### src/rtl/gpio_pkg.sv
// gpio_pkg: register-map offsets and byte-enable helpers shared by the GPIO slave.
package gpio_pkg;

  localparam logic [2:0] GPIO_OUT     = 3'd0;
  localparam logic [2:0] GPIO_SET     = 3'd1;
  localparam logic [2:0] GPIO_CLR     = 3'd2;
  localparam logic [2:0] GPIO_DIR     = 3'd3;
  localparam logic [2:0] GPIO_IN      = 3'd4;
  localparam logic [2:0] GPIO_EDGE    = 3'd5;
  localparam logic [2:0] GPIO_RISE_EN = 3'd6;
  localparam logic [2:0] GPIO_FALL_EN = 3'd7;

  localparam int GPIO_WINDOW_BYTES = 32;

  function automatic logic [31:0] wmask_bits(input logic [3:0] wmask);
    logic [31:0] bits;
    for (int k = 0; k < 4; k++) bits[8*k +: 8] = {8{wmask[k]}};
    return bits;
  endfunction

  function automatic logic [31:0] apply_wmask(input logic [31:0] old_val,
                                               input logic [31:0] new_val,
                                               input logic [3:0]  wmask);
    logic [31:0] bits;
    bits = wmask_bits(wmask);
    return (old_val & ~bits) | (new_val & bits);
  endfunction

endpackage

### src/rtl/gpio_debounce_bit.sv
// gpio_debounce_bit: one-bit stability filter, only present when GPIO_DEBOUNCE_EN is defined.
// The output follows the input once it has disagreed for DEB_CYCLES consecutive clocks.
`ifdef GPIO_DEBOUNCE_EN
module gpio_debounce_bit #(
  parameter int DEB_CYCLES = 16
) (
  input  logic clk,
  input  logic rst_n,
  input  logic i_sync,
  output logic o_filt
);

  localparam int CW = (DEB_CYCLES < 1) ? 1 : $clog2(DEB_CYCLES + 1);
  localparam logic [CW-1:0] LAST = CW'(DEB_CYCLES - 1);

  logic [CW-1:0] r_cnt;
  logic          r_filt;

  // Any cycle where the input agrees with the filtered value restarts the count.
  always_ff @(posedge clk or negedge rst_n) begin
    if (!rst_n) begin
      r_cnt  <= '0;
      r_filt <= 1'b0;
    end else if (i_sync == r_filt) begin
      r_cnt <= '0;
    end else if (r_cnt == LAST) begin
      r_filt <= i_sync;
      r_cnt  <= '0;
    end else begin
      r_cnt <= r_cnt + CW'(1);
    end
  end

  assign o_filt = r_filt;

endmodule
`endif

### src/rtl/gpio_port_n.sv
// gpio_port_n: bus-slave GPIO with per-bit direction, set/clear, synced inputs and edge irq.
// Define GPIO_DEBOUNCE_EN to insert a DEB_CYCLES stability filter after the synchroniser.
module gpio_port_n
  import gpio_pkg::*;
#(
  parameter int          WIDTH      = 32,
  parameter logic [31:0] BASE_ADDR  = 32'h8000_0000,
  parameter int          DEB_CYCLES = 16
) (
  input  logic             clk,
  input  logic             rst_n,
  input  logic [31:0]      addr,
  input  logic [31:0]      wdata,
  input  logic [3:0]       wmask,
  input  logic             ren,
  input  logic             wen,
  output logic [31:0]      rdata,
  output logic             ready,
  output logic             active,
  input  logic [WIDTH-1:0] io_in,
  output logic [WIDTH-1:0] io_out,
  output logic [WIDTH-1:0] io_oe,
  output logic             irq
);

  logic [WIDTH-1:0] r_out, r_dir, r_edge, r_riseEn, r_fallEn;
  logic [WIDTH-1:0] r_sync1, r_sync2, r_prev;
  logic [31:0]      r_rdata;
  logic             r_ready, r_irq;

  logic             w_active, w_wr, w_rd;
  logic [2:0]       w_off;
  logic [31:0]      w_wdBits, w_merged, w_rdNext;
  logic [WIDTH-1:0] w_filt, w_rise, w_fall, w_w1c;
  logic [WIDTH-1:0] w_outNext, w_dirNext, w_riseNext, w_fallNext;

  // 33-bit compare so a window at the top of the address space cannot wrap.
  assign w_active = ({1'b0, addr} >= {1'b0, BASE_ADDR}) &&
                    ({1'b0, addr} <  ({1'b0, BASE_ADDR} + 33'(GPIO_WINDOW_BYTES)));
  assign w_off    = addr[4:2];
  assign w_wr     = wen & w_active;
  assign w_rd     = ren & w_active;
  assign w_wdBits = wdata & wmask_bits(wmask);

`ifdef GPIO_DEBOUNCE_EN
  for (genvar g = 0; g < WIDTH; g++) begin : g_deb
    gpio_debounce_bit #(.DEB_CYCLES(DEB_CYCLES)) u_deb (
      .clk    (clk),
      .rst_n  (rst_n),
      .i_sync (r_sync2[g]),
      .o_filt (w_filt[g])
    );
  end
`else
  assign w_filt = r_sync2;
`endif

  assign w_rise = w_filt & ~r_prev & r_riseEn;
  assign w_fall = ~w_filt & r_prev & r_fallEn;

  always_comb begin
    w_merged   = '0;
    w_outNext  = r_out;
    w_dirNext  = r_dir;
    w_riseNext = r_riseEn;
    w_fallNext = r_fallEn;
    w_w1c      = '0;
    if (w_wr) begin
      case (w_off)
        GPIO_OUT: begin
          w_merged  = apply_wmask(32'(r_out), wdata, wmask);
          w_outNext = w_merged[WIDTH-1:0];
        end
        GPIO_SET: w_outNext = r_out | w_wdBits[WIDTH-1:0];
        GPIO_CLR: w_outNext = r_out & ~w_wdBits[WIDTH-1:0];
        GPIO_DIR: begin
          w_merged  = apply_wmask(32'(r_dir), wdata, wmask);
          w_dirNext = w_merged[WIDTH-1:0];
        end
        GPIO_EDGE: w_w1c = w_wdBits[WIDTH-1:0];
        GPIO_RISE_EN: begin
          w_merged   = apply_wmask(32'(r_riseEn), wdata, wmask);
          w_riseNext = w_merged[WIDTH-1:0];
        end
        GPIO_FALL_EN: begin
          w_merged   = apply_wmask(32'(r_fallEn), wdata, wmask);
          w_fallNext = w_merged[WIDTH-1:0];
        end
        default: ;
      endcase
    end
  end

  always_comb begin
    w_rdNext = '0;
    case (w_off)
      GPIO_OUT:     w_rdNext = 32'(r_out);
      GPIO_DIR:     w_rdNext = 32'(r_dir);
      GPIO_IN:      w_rdNext = 32'(w_filt);
      GPIO_EDGE:    w_rdNext = 32'(r_edge);
      GPIO_RISE_EN: w_rdNext = 32'(r_riseEn);
      GPIO_FALL_EN: w_rdNext = 32'(r_fallEn);
      default:      w_rdNext = '0;
    endcase
  end

  // Edge capture ORs in after the clear so a same-cycle hardware edge survives a W1C.
  always_ff @(posedge clk or negedge rst_n) begin
    if (!rst_n) begin
      r_out    <= '0;
      r_dir    <= '0;
      r_edge   <= '0;
      r_riseEn <= '0;
      r_fallEn <= '0;
      r_sync1  <= '0;
      r_sync2  <= '0;
      r_prev   <= '0;
      r_rdata  <= '0;
      r_ready  <= 1'b0;
      r_irq    <= 1'b0;
    end else begin
      r_out    <= w_outNext;
      r_dir    <= w_dirNext;
      r_riseEn <= w_riseNext;
      r_fallEn <= w_fallNext;
      r_edge   <= (r_edge & ~w_w1c) | w_rise | w_fall;
      r_sync1  <= io_in;
      r_sync2  <= r_sync1;
      r_prev   <= w_filt;
      r_rdata  <= w_rd ? w_rdNext : 32'h0;
      r_ready  <= (ren | wen) & w_active;
      r_irq    <= |r_edge;
    end
  end

  assign active = w_active;
  assign rdata  = r_rdata;
  assign ready  = r_ready;
  assign io_out = r_out;
  assign io_oe  = r_dir;
  assign irq    = r_irq;

endmodule
### config.mk
export PLATFORM = ihp-sg13g2
export DESIGN_NAME = gpio_port_n
export DESIGN_NICKNAME = d
export VERILOG_FILES = /design/src/rtl/gpio_pkg.sv /design/src/rtl/gpio_debounce_bit.sv /design/src/rtl/gpio_port_n.sv
export SDC_FILE = /design/constraint.sdc
export NUM_CORES = 1
export LEC_CHECK = 0
export ABC_AREA = 1
export BUFFER_PORTS_ARGS = -buffer_cell sg13g2_buf_2
export CORE_MARGIN = 20
export CORE_UTILIZATION = 30
export DETAILED_ROUTE_END_ITERATION = 6
export REMOVE_ABC_BUFFERS = 1
export SYNTH_ARGS = -nofsm -noshare
export SYNTH_HDL_FRONTEND = slang
export SYNTH_HIERARCHICAL = 1
export SYNTH_SLANG_ARGS = --single-unit
### constraint.sdc
create_clock -name clk -period 0.9 [get_ports clk]
set_input_delay 0.045 -clock clk [delete_from_list [all_inputs] [get_ports clk]]
set_output_delay 0.045 -clock clk [all_outputs]
set_load 0.02 [all_outputs]
### ihp-sg13g2_excerpts/config.mk
# Some lines of ihp-sg13g2/config.mk
# A value set with ?= is a default, which the design's own settings replace.
export DONT_USE_CELLS += \
sg13g2_lgcp_1 \
sg13g2_sighold \
sg13g2_slgcp_1 \
sg13g2_dfrbp_2
export MIN_ROUTING_LAYER    ?= Metal2
export MAX_ROUTING_LAYER    ?= Metal5
### ihp-sg13g2_excerpts/tech.lef
# Some lines of ihp-sg13g2/lef/sg13g2_tech.lef
LAYER Metal1
  TYPE ROUTING ;
  DIRECTION HORIZONTAL ;
  PITCH 0.42 ;
  WIDTH 0.16 ;
END Metal1
LAYER Metal2
  TYPE ROUTING ;
  DIRECTION VERTICAL ;
  PITCH 0.48 ;
  WIDTH 0.20 ;
END Metal2
LAYER Metal3
  TYPE ROUTING ;
  DIRECTION HORIZONTAL ;
  PITCH 0.42 ;
  WIDTH 0.20 ;
END Metal3
LAYER Metal4
  TYPE ROUTING ;
  DIRECTION VERTICAL ;
  PITCH 0.48 ;
  WIDTH 0.20 ;
END Metal4
LAYER Metal5
  TYPE ROUTING ;
  DIRECTION HORIZONTAL ;
  PITCH 0.42 ;
  WIDTH 0.20 ;
END Metal5
# Some lines of ihp-sg13g2/lef/sg13g2_stdcell.lef
SITE CoreSite
  CLASS CORE ;
  SIZE 0.48 BY 3.78 ;
END CoreSite
### ihp-sg13g2_excerpts/setRC.tcl
# Some lines of ihp-sg13g2/setRC.tcl
# kohm/um and pF/um, for estimates until the routed wires are extracted.
set_layer_rc -layer Metal2 -resistance 2.53519E-03 -capacitance 1.69121E-04
set_layer_rc -layer Metal3 -resistance 1.54329E-03 -capacitance 1.82832E-04
set_layer_rc -layer Metal4 -resistance 6.31424E-04 -capacitance 1.66454E-04
set_layer_rc -layer Metal5 -resistance 6.84051E-04 -capacitance 8.57431E-05
set_wire_rc -signal -resistance 2.07259E-03 -capacitance 1.73072E-04
set_wire_rc -clock -resistance 2.48603E-03 -capacitance 1.44812E-04
### ihp-sg13g2_excerpts/cells.lib
/* Excerpt of the cell library that the flow read, with its values unchanged. It holds, for a
   selection of cell families, the type with the most instances after synthesis. It also covers part
   of the worst setup path after synthesis. Delay tables are given for some arcs of that path, cut
   to the rows and columns near its slews and loads. Further tables are examples, with their first
   few index points only. Other cells, attributes and tables are omitted. */
/* ihp-sg13g2/lib/sg13g2_stdcell_typ_1p20V_25C.lib */
library (sg13g2_stdcell_typ_1p20V_25C) {
  delay_model : table_lookup;
  capacitive_load_unit (1,pf);
  leakage_power_unit : "1pW";
  time_unit : "1ns";
  voltage_unit : "1V";
  nom_temperature : 25;
  nom_voltage : 1.2;
  operating_conditions (sg13g2_stdcell_typ_1p20V_25C) {
    process : 1;
    temperature : 25;
    voltage : 1.2;
  }
  power_lut_template (POWER_7x7ds1) {
    variable_1 : input_transition_time;
    variable_2 : total_output_net_capacitance;
  }
  lu_table_template (TIMING_DELAY_7x7ds1) {
    variable_1 : input_net_transition;
    variable_2 : total_output_net_capacitance;
  }
  power_lut_template (passive_POWER_7x1ds1) {
    variable_1 : input_transition_time;
  }
  cell (sg13g2_a21oi_1) {
    area : 9.072;
    cell_leakage_power : 114.477;
    pin (Y) {
      direction : "output";
      function : "!((A1*A2)+B1)";
    }
    pin (A1) {
      direction : "input";
      capacitance : 0.00301392;
    }
    pin (A2) {
      direction : "input";
      capacitance : 0.00304949;
    }
    pin (B1) {
      direction : "input";
      capacitance : 0.00287829;
    }
  }
  cell (sg13g2_buf_4) {
    area : 14.5152;
    pin (X) {
      direction : "output";
      function : "A";
      timing () {
        related_pin : "A";
        timing_sense : positive_unate;
        timing_type : combinational;
        cell_fall (TIMING_DELAY_7x7ds1) {
          index_1 ("0.0186, 0.0966, 0.174");
          index_2 ("0.001, 0.0936, 0.156");
          values ( \
            "0.0624446, 0.126646, 0.162059", \
            "0.0998451, 0.165055, 0.200625", \
            "0.124525, 0.191821, 0.227359" \
          );
        }
      }
    }
    pin (A) {
      direction : "input";
      capacitance : 0.00370215;
    }
  }
  cell (sg13g2_dfrbpq_1) {
    area : 48.9888;
    cell_leakage_power : 510.516;
    pin (Q) {
      direction : "output";
      function : "IQ";
    }
    pin (CLK) {
      direction : "input";
      capacitance : 0.00276968;
      internal_power () {
        rise_power (passive_POWER_7x1ds1) {
          index_1 ("0.0186, 0.0966");
          values ( \
            "0.0110468, 0.0106605" \
          );
        }
      }
    }
    pin (D) {
      direction : "input";
      capacitance : 0.00141962;
    }
    pin (RESET_B) {
      direction : "input";
      capacitance : 0.00508666;
    }
    ff (IQ,IQN) {
      clear : "RESET_B'";
      clocked_on : "CLK";
      next_state : "D";
    }
  }
  cell (sg13g2_nand2_1) {
    area : 7.2576;
    cell_leakage_power : 81.2456;
    pin (Y) {
      direction : "output";
      function : "!(A*B)";
      internal_power () {
        related_pin : "B";
        rise_power (POWER_7x7ds1) {
          index_1 ("0.0186, 0.0966, 0.174");
          index_2 ("0.001, 0.0234, 0.039");
          values ( \
            "0.00191815, 0.00206323, 0.00203896", \
            "0.00176814, 0.00192937, 0.00193448", \
            "0.00188254, 0.00186873, 0.00190522" \
          );
        }
      }
    }
    pin (A) {
      direction : "input";
      capacitance : 0.00288593;
    }
    pin (B) {
      direction : "input";
      capacitance : 0.00297812;
    }
  }
  cell (sg13g2_nand2_2) {
    area : 10.8864;
    pin (Y) {
      direction : "output";
      function : "!(A*B)";
      timing () {
        related_pin : "A";
        timing_sense : negative_unate;
        timing_type : combinational;
        cell_rise (TIMING_DELAY_7x7ds1) {
          index_1 ("0.0186, 0.0966");
          index_2 ("0.001, 0.0468");
          values ( \
            "0.0204448, 0.0866931", \
            "0.0389719, 0.129352" \
          );
        }
        cell_fall (TIMING_DELAY_7x7ds1) {
          index_1 ("0.0186, 0.0966");
          index_2 ("0.001, 0.0468, 0.078");
          values ( \
            "0.027759, 0.128487, 0.194985", \
            "0.0486642, 0.169885, 0.237191" \
          );
        }
      }
      timing () {
        related_pin : "B";
        timing_sense : negative_unate;
        timing_type : combinational;
        cell_fall (TIMING_DELAY_7x7ds1) {
          index_1 ("0.0186, 0.0966");
          index_2 ("0.001, 0.0468");
          values ( \
            "0.0335398, 0.133185", \
            "0.0573555, 0.170153" \
          );
        }
      }
    }
    pin (A) {
      direction : "input";
      capacitance : 0.00559162;
    }
    pin (B) {
      direction : "input";
      capacitance : 0.00571313;
    }
  }
  cell (sg13g2_nand4_1) {
    area : 10.8864;
    pin (Y) {
      direction : "output";
      function : "!(A*B*C*D)";
      timing () {
        related_pin : "A";
        timing_sense : negative_unate;
        timing_type : combinational;
        cell_fall (TIMING_DELAY_7x7ds1) {
          index_1 ("0.0186, 0.0966, 0.174");
          index_2 ("0.001, 0.0234");
          values ( \
            "0.0571422, 0.23621", \
            "0.0832838, 0.269501", \
            "0.101703, 0.302745" \
          );
        }
      }
    }
    pin (A) {
      direction : "input";
      capacitance : 0.00287103;
    }
    pin (B) {
      direction : "input";
      capacitance : 0.00301034;
    }
    pin (C) {
      direction : "input";
      capacitance : 0.00302907;
    }
    pin (D) {
      direction : "input";
      capacitance : 0.00299934;
    }
  }
  cell (sg13g2_nor2_2) {
    area : 10.8864;
    pin (Y) {
      direction : "output";
      function : "!(A+B)";
      timing () {
        related_pin : "A";
        timing_sense : negative_unate;
        timing_type : combinational;
        cell_rise (TIMING_DELAY_7x7ds1) {
          index_1 ("0.0186, 0.0966");
          index_2 ("0.001, 0.0234, 0.039");
          values ( \
            "0.0393946, 0.106203, 0.15156", \
            "0.0627281, 0.136898, 0.183051" \
          );
        }
      }
    }
    pin (A) {
      direction : "input";
      capacitance : 0.00580332;
    }
    pin (B) {
      direction : "input";
      capacitance : 0.00560432;
    }
  }
  cell (sg13g2_o21ai_1) {
    area : 9.072;
    cell_leakage_power : 126.64;
    pin (Y) {
      direction : "output";
      function : "!((A1+A2)*B1)";
    }
    pin (A1) {
      direction : "input";
      capacitance : 0.00337155;
    }
    pin (A2) {
      direction : "input";
      capacitance : 0.0033406;
    }
    pin (B1) {
      direction : "input";
      capacitance : 0.00320963;
    }
  }
}
* Word level (Yosys, flattened, before mapping)
Cells that the tools add are included.
** Operators by class
- Magnitude comparators :: 2
- Eq/ne operators :: 7
- Muxes and demuxes :: 5
- Bitwise logic cells :: 27
- Reductions and logical operators :: 8
** Operators by type and width (number)
- 32-bit bitwise AND :: 11
- 32-bit bitwise OR :: 7
- 32-bit case mux with 6 select lines :: 1
- 32-bit NOT :: 5
- 32-bit 2-to-1 mux :: 3
- 32-bit case mux with 3 select lines :: 1
- 32-bit greater-or-equal comparator (second input constant) :: 1
- 32-bit less-than comparator (second input constant) :: 1
- 32-bit OR reduction :: 1
- 3-bit equality test (second input constant) :: 4
- 2-bit AND reduction :: 4
- 3-bit by 2-bit equality test with 1-bit output (second input constant) :: 2
- 1-bit bitwise AND :: 3
- 3-bit by 1-bit equality test with 1-bit output (second input constant) :: 1
- 3-bit zero test :: 1
- 3-bit nonzero test :: 1
- 1-bit logical AND :: 1
- 1-bit bitwise OR :: 1
** Word-level totals
- Register bits :: 290
- Input bits :: 104
- Output and inout bits :: 99

* Logic depth before layout (Yosys ltp)
- Word-level depth :: 8
- Depth in mapped cells :: 11
- Mapped depth without buffers :: 9

* Worst setup path before layout
Ideal clock, no wire load.
- Path type :: input -> register
- Start :: input port addr[6]
- End :: register r_dir[24] (netlist: io_oe[24])
- Arrival :: 781 ps
- Required time :: 781 ps
- Path slack :: 0 ps
- Stages on the path :: 10
- Path buffers :: 2
- Cell sequence :: nor2_2 nand2_2 nor2_2 nand2_2 nor2_2 buf_8 nand4_1 buf_4 nand2_2 nand2_2
** On the way
- Longest elaborated chain between the ends :: 4
** RTL lines
- start: declaration :: line gpio_port_n.sv:12 : input logic [31:0] addr,
- 32-bit greater-or-equal comparator or 32-bit less-than comparator (tied branches) :: line gpio_port_n.sv:38, gpio_port_n.sv:39
- 1-bit logical AND * :: line gpio_port_n.sv:38 : assign w_active = ({1'b0, addr} >= {1'b0, BASE_ADDR}) &&
- via active :: line gpio_port_n.sv:19 : output logic active,
- 1-bit bitwise AND * :: line gpio_port_n.sv:41 : assign w_wr = wen & w_active;
- 2-bit AND reduction (no source line) *
- end signal: assignment :: line gpio_port_n.sv:123 : r_dir <= w_dirNext;
- end: declaration :: line gpio_port_n.sv:26 : logic [WIDTH-1:0] r_out, r_dir, r_edge, r_riseEn, r_fallEn;
Mark *: on every way through the listed nets, which the timed path passes. The rest lies on a longest branch.
A chain may end at the register's enable or synchronous reset.

* Worst setup path after layout
- Start :: input port addr[3]
- End :: register r_rdata[1] (netlist: rdata[1])
** On the way
- Longest elaborated chain between the ends :: 4
** RTL lines
- 32-bit greater-or-equal comparator or 32-bit less-than comparator (tied branches) :: line gpio_port_n.sv:38, gpio_port_n.sv:39
- 1-bit logical AND :: line gpio_port_n.sv:38
- 1-bit bitwise AND :: line gpio_port_n.sv:42 : assign w_rd = ren & w_active;
- 32-bit 2-to-1 mux * :: line gpio_port_n.sv:130 : r_rdata <= w_rd ? w_rdNext : 32'h0;
- end signal: assignment :: line gpio_port_n.sv:130
- end: declaration :: line gpio_port_n.sv:28 : logic [31:0] r_rdata;
Every way passes the cells marked *; elsewhere a longest branch is shown, timed or not.

* The excerpt's cells in the synthesized netlist
** Instances and area
- nand2_1 :: number 296, area 2148.2 um^2
- dfrbpq_1 :: number 290, area 14206.8 um^2
- nand4_1 :: number 113, area 1230.2 um^2
- o21ai_1 :: number 84, area 762.0 um^2
- nand2_2 :: number 72, area 783.8 um^2
- a21oi_1 :: number 67, area 607.8 um^2
- buf_4 :: number 25, area 362.9 um^2
- nor2_2 :: number 22, area 239.5 um^2
- types not in the excerpt (17) :: number 392, area 4053.1 um^2
- all cells :: number 1361, area 24394.3 um^2

* Cell delays on the worst setup path before layout
Ideal clock, no wire load.
** Launch
- Path type :: input -> register
- Arrival at the input port :: 0.0450 ns
** Arc by arc
- nor2_2 :: pins A->Y, edge in and out fall->rise, input transition 0.0000 ns, output load 0.0060 pF, arc delay 0.0482 ns, output arrival 0.0932 ns
- nand2_2 :: pins B->Y, edge in and out rise->fall, input transition 0.0403 ns, output load 0.0058 pF, arc delay 0.0511 ns, output arrival 0.1443 ns
- nor2_2 :: pins A->Y, edge in and out fall->rise, input transition 0.0338 ns, output load 0.0057 pF, arc delay 0.0582 ns, output arrival 0.2025 ns
- nand2_2 :: pins A->Y, edge in and out rise->fall, input transition 0.0461 ns, output load 0.0058 pF, arc delay 0.0466 ns, output arrival 0.2491 ns
- nor2_2 :: pins A->Y, edge in and out fall->rise, input transition 0.0350 ns, output load 0.0260 pF, arc delay 0.1203 ns, output arrival 0.3693 ns
- buf_8 :: pins A->X, edge in and out rise->rise, input transition 0.1246 ns, output load 0.0489 pF, arc delay 0.1218 ns, output arrival 0.4912 ns
- nand4_1 :: pins A->Y, edge in and out rise->fall, input transition 0.0418 ns, output load 0.0036 pF, arc delay 0.0855 ns, output arrival 0.5766 ns
- buf_4 :: pins A->X, edge in and out fall->fall, input transition 0.0899 ns, output load 0.0440 pF, arc delay 0.1269 ns, output arrival 0.7035 ns
- nand2_2 :: pins A->Y, edge in and out fall->rise, input transition 0.0493 ns, output load 0.0060 pF, arc delay 0.0359 ns, output arrival 0.7395 ns
- nand2_2 :: pins B->Y, edge in and out rise->fall, input transition 0.0400 ns, output load 0.0014 pF, arc delay 0.0410 ns, output arrival 0.7805 ns
** End of the path
- Arrival :: 0.7805 ns
- Required time :: 0.7805 ns
- Path slack :: 0.0000 ns

==> summary by stage <==
Route
The via count is 11,940. The remaining antenna violation count after routing is 0. Wire segments on Metal4 add up to 2836 um in the final route. Using the TritonRoute via totals, the vias-per-cell ratio works out to 6.467.

The routed length on Metal3 is 28,650 um. The first detailed-routing pass took 4 iterations. In this run, the number of DRC markers left after iteration 0 of detailed routing was 741. The wire length reported by the detailed router is 63,970 um. After detailed routing, the wire length on Metal2 is 32,430 um.

The total DRC errors in the routed layout is 0. Dividing the detail-routed wire length by the instance count gives 34.63 um.

CTS
CTS placed an instance of buf_16 at the clock tree root. In this run the deepest clock path goes through 3 buffers. The clock latency reported for the late side of the worst-skew pair is 270 ps. TritonCTS built the clock tree. The H-tree generated during clock tree synthesis spans 3 levels.

After clock tree synthesis, the clock-pin slew on the worst setup and hold paths is 20 ps. The clock sink count is 290. The number of buffers added by the clock tree synthesis step is 46.

Setup path
The cell that appears most often on the critical path is buf_2. The worst setup path is launched from a primary input. On the worst path, the slowest cell contributes a delay of 260 ps. The arrival time of data at the critical path endpoint is 1040 ps. STA classifies the critical path endpoint as a flip-flop. The number of cell instances on the worst register-to-register path is 4.

The worst setup path is of the primary input to flip-flop kind. The critical path runs through a total of 7 cells. The cell type group with the largest total delay on the critical path is buffers and inverters. Walking the worst path, the cells encountered are buf_2 > buf_1 > nor3_2 > buf_2 > a22oi_1 > and2_1 > a21oi_1.

The slowest stage of the critical path belongs to the cell nor3_2. The critical path buffer and inverter count is 3. Of all nets on the critical path, the largest fanout is 7.

The required time of the worst setup path is 1030 ps.

Die
The floorplan step defined a core boundary enclosing 0.07962 mm^2. The die height is 325.2 um. The width of the die is 325.2 um. 203 I/O pins were placed. The cell row count is 74. The die covers 0.1057 mm^2.

The flow inserted 0 tap cells. The initial core utilization is 0.3064.

GRT
The number of global-route vias before repair came to 12,250. Entering global routing, the biggest net connects 9 pins. The global-route usage over all layers is 0.07801.

The initial antenna violation count is 0. After global routing the overflow that remains totals 0. The first global-routing pass estimated 94,280 um of wire.

Synth
The compound-gate portion of the synthesized area is 0.1102. By area the synthesized netlist is led by dfrbpq_1 58%, nand2_1 8.8%, nand4_1 5.0%, nand2b_1 3.4%, nand2_2 3.2%. The flip-flop and latch count after synthesis is 290.

Yosys printed 3 warnings. After synthesis, the share of cell area in mux cells is 0. The xor/xnor cell area share of the yosys netlist is 0. For this run, the register share of the synthesized area comes to 0.5824.

The cell count after synthesis is 1,361. The average footprint of a synthesized cell is 17.93 um^2. The synthesized-area fraction occupied by and/or/nand/nor cells is 0.2478. The main combinational cell family by area after synthesis is simple AND/OR/NAND/NOR gates. The share of Yosys cell area claimed by the top area cell type is 0.5824. The post-synthesis cell type count is 25. dfrbpq_1 takes more of the synthesized area than any other cell.

Summing every instance area after synthesis gives 0.02440 mm^2.

STA
Setup slack on the critical path of the routed design comes to -11.78 ps. Measured against its own limit, the worst slew margin works out to 0.8747. The transition time of the tightest slew-check pin is 314.3 ps. Dividing the final minimum period by the clock period gives 1.013. Setup repair after global routing could not meet its margin everywhere. The clock skew is 5.439 ps. The hold violation total from the final report came to 0. The number of max-slew violations in the final report is 0.

The total setup violations reported at the end of the flow is 1. Derived from the worst setup path, the maximum achievable clock frequency is 1097 MHz. Hold is met by 84.70 ps.

The shortest clock period the worst path allows after layout is 911.8 ps. The max-fanout violation count is 0.

Layout
The top cell types in the final layout, fill and taps aside, are 289 x nand2_1, 283 x dfrbpq_1, 254 x buf_2, 113 x nand4_1, 107 x buf_1. The final instance area is 0.03223 mm^2. The final antenna diode count is 0. The library cell used most frequently in the layout, excluding fill and tap cells, is nand2_1. The fraction of final layout cells with drive strength greater than 1 is 0.3119. From synthesis to final layout, the design area changed by 32.12%. The final net count is 1,949.

Hold path
The path type of the worst min-delay path is primary input to asynchronous set/reset pin.

Place
Detailed placement finished with a half-perimeter wire length of 48,220 um. In this run the tool buffered the top-level ports with 200 buffer cells. The cell area reported after detailed placement is 0.02856 mm^2. Routability-driven placement finished with a final weighted congestion of 0.5499.

Status
The run finished, with violations left. The final reports fail on setup timing.

Power
The share of total power consumed by net switching is 0.1551. Power spread over the standard cell area amounts to 958.9 mW/mm^2. The share of total power in the clock network is 0.388. The analysis attributes to net switching a power of 0.004794 W.

The highest ir drop seen on vdd is 72.40 mV. Of the total power, combinational logic draws 0.049. Of the total power, registers draw 0.562. Internal power comes to 0.02611 W.

In this run the static leakage power is 3226 nW.

Flow run
The number of violations of the max-capacitance limit is 0.
[routing by layer]
layer	GRT usage	share of wire	up-vias
Metal5	0	0.00072	-
Metal4	0.001643	0.044	5
Metal3	0.1252	0.45	431
Metal2	0.1919	0.51	5599
Metal1	-	-	5909
[cells in the mapped netlist (all sizes together)]
cell type,number
nand4,113
nand3,41
or2,1
nor2,44
buf,100
a221oi,20
a22oi,56
and2,13
nand2b,93
nor3,3
a21oi,96
o21ai,84
nand2,368
nor4,8
dfrbpq,290
inv,31
[kinds of logic after synthesis]
group | count (synthesis)
DFF | 290
AOI/OAI and AO/OA | 256
and+or+nand+nor | 684
buffers and inverters | 131
[per-stage QoR]
step	power, W	setup WS (ps)	util	instances	TNS (ps)
detailed placement	0.01880	-259.8	0.3587	1730	-37640
global placement	0.01878	-241.4	0.3585	1728	-35860
finish	0.03091	-11.78	0.4048	1847	-11.78
floorplan	0.01784	-1187	-	1261	-150710
global route	0.03157	-43.22	0.4048	1847	-399.0
CTS	0.03097	0.03109	0.4017	1846	0
[power groups by stage]
| stage | registers (W) | logic, W | clock network, W |
|---|---|---|---|
| 3_3_place_gp | 0.0175 | 0.00128 | 0 |
| 6_report | 0.0174 | 0.00152 | 0.0120 |
| 4_1_cts | 0.0174 | 0.00149 | 0.0121 |
| 5_1_grt | 0.0174 | 0.00164 | 0.0125 |
| 3_5_place_dp | 0.0175 | 0.00130 | 0 |
| 2_1_floorplan | 0.0175 | 0.000352 | 0 |
[area by class of cell]
| type | instances | area (um^2) |
|---|---|---|
| Sequential cell | 290 | 14220 |
| Fill cell | 4786 | 47390 |
| Clock buffer | 50 | 2268 |
| Timing Repair Buffer | 536 | 6690 |
| Multi-Input combinational cell | 940 | 8874 |
| Inverter | 31 | 181.4 |
[what timing repair did]
action | CTS | global route
resized for setup | 14 | 32
setup endpoints to repair | 1 | 94
hold endpoints to repair | 129 | 0
setup buffers | 0 | 1
pin swaps | 6 | 18
hold buffers | 66 | 0
[sequential cells by signal, summed over array words and instances (netlist names), 32 cells and up]
signal	flops
r_prev	32
r_sync2	32
io_oe	32
rdata	32
io_out	32
r_sync1	32
r_fallEn	32
r_edge	32
r_riseEn	32
[final timing paths]
| kind | from | slack, ps | endpoint |
|---|---|---|---|
| max in group asynchronous | rst_n | 310 | io_out[4]$_DFFE_PN0P_ |
| hold reg to reg | r_sync1[5]$_DFF_PN0_ | 190 | r_sync2[5]$_DFF_PN0_ |
| setup / recovery | addr[3] | -10 | rdata[1]$_DFF_PN0_ |
| setup reg to reg | r_edge[4]$_DFF_PN0_ | 20 | irq$_DFF_PN0_ |
| min in group clk | wmask[3] | 130 | r_fallEn[29]$_DFFE_PN0P_ |
| hold / removal | rst_n | 80 | r_edge[23]$_DFF_PN0_ |
(Power assumes the default switching activity.)
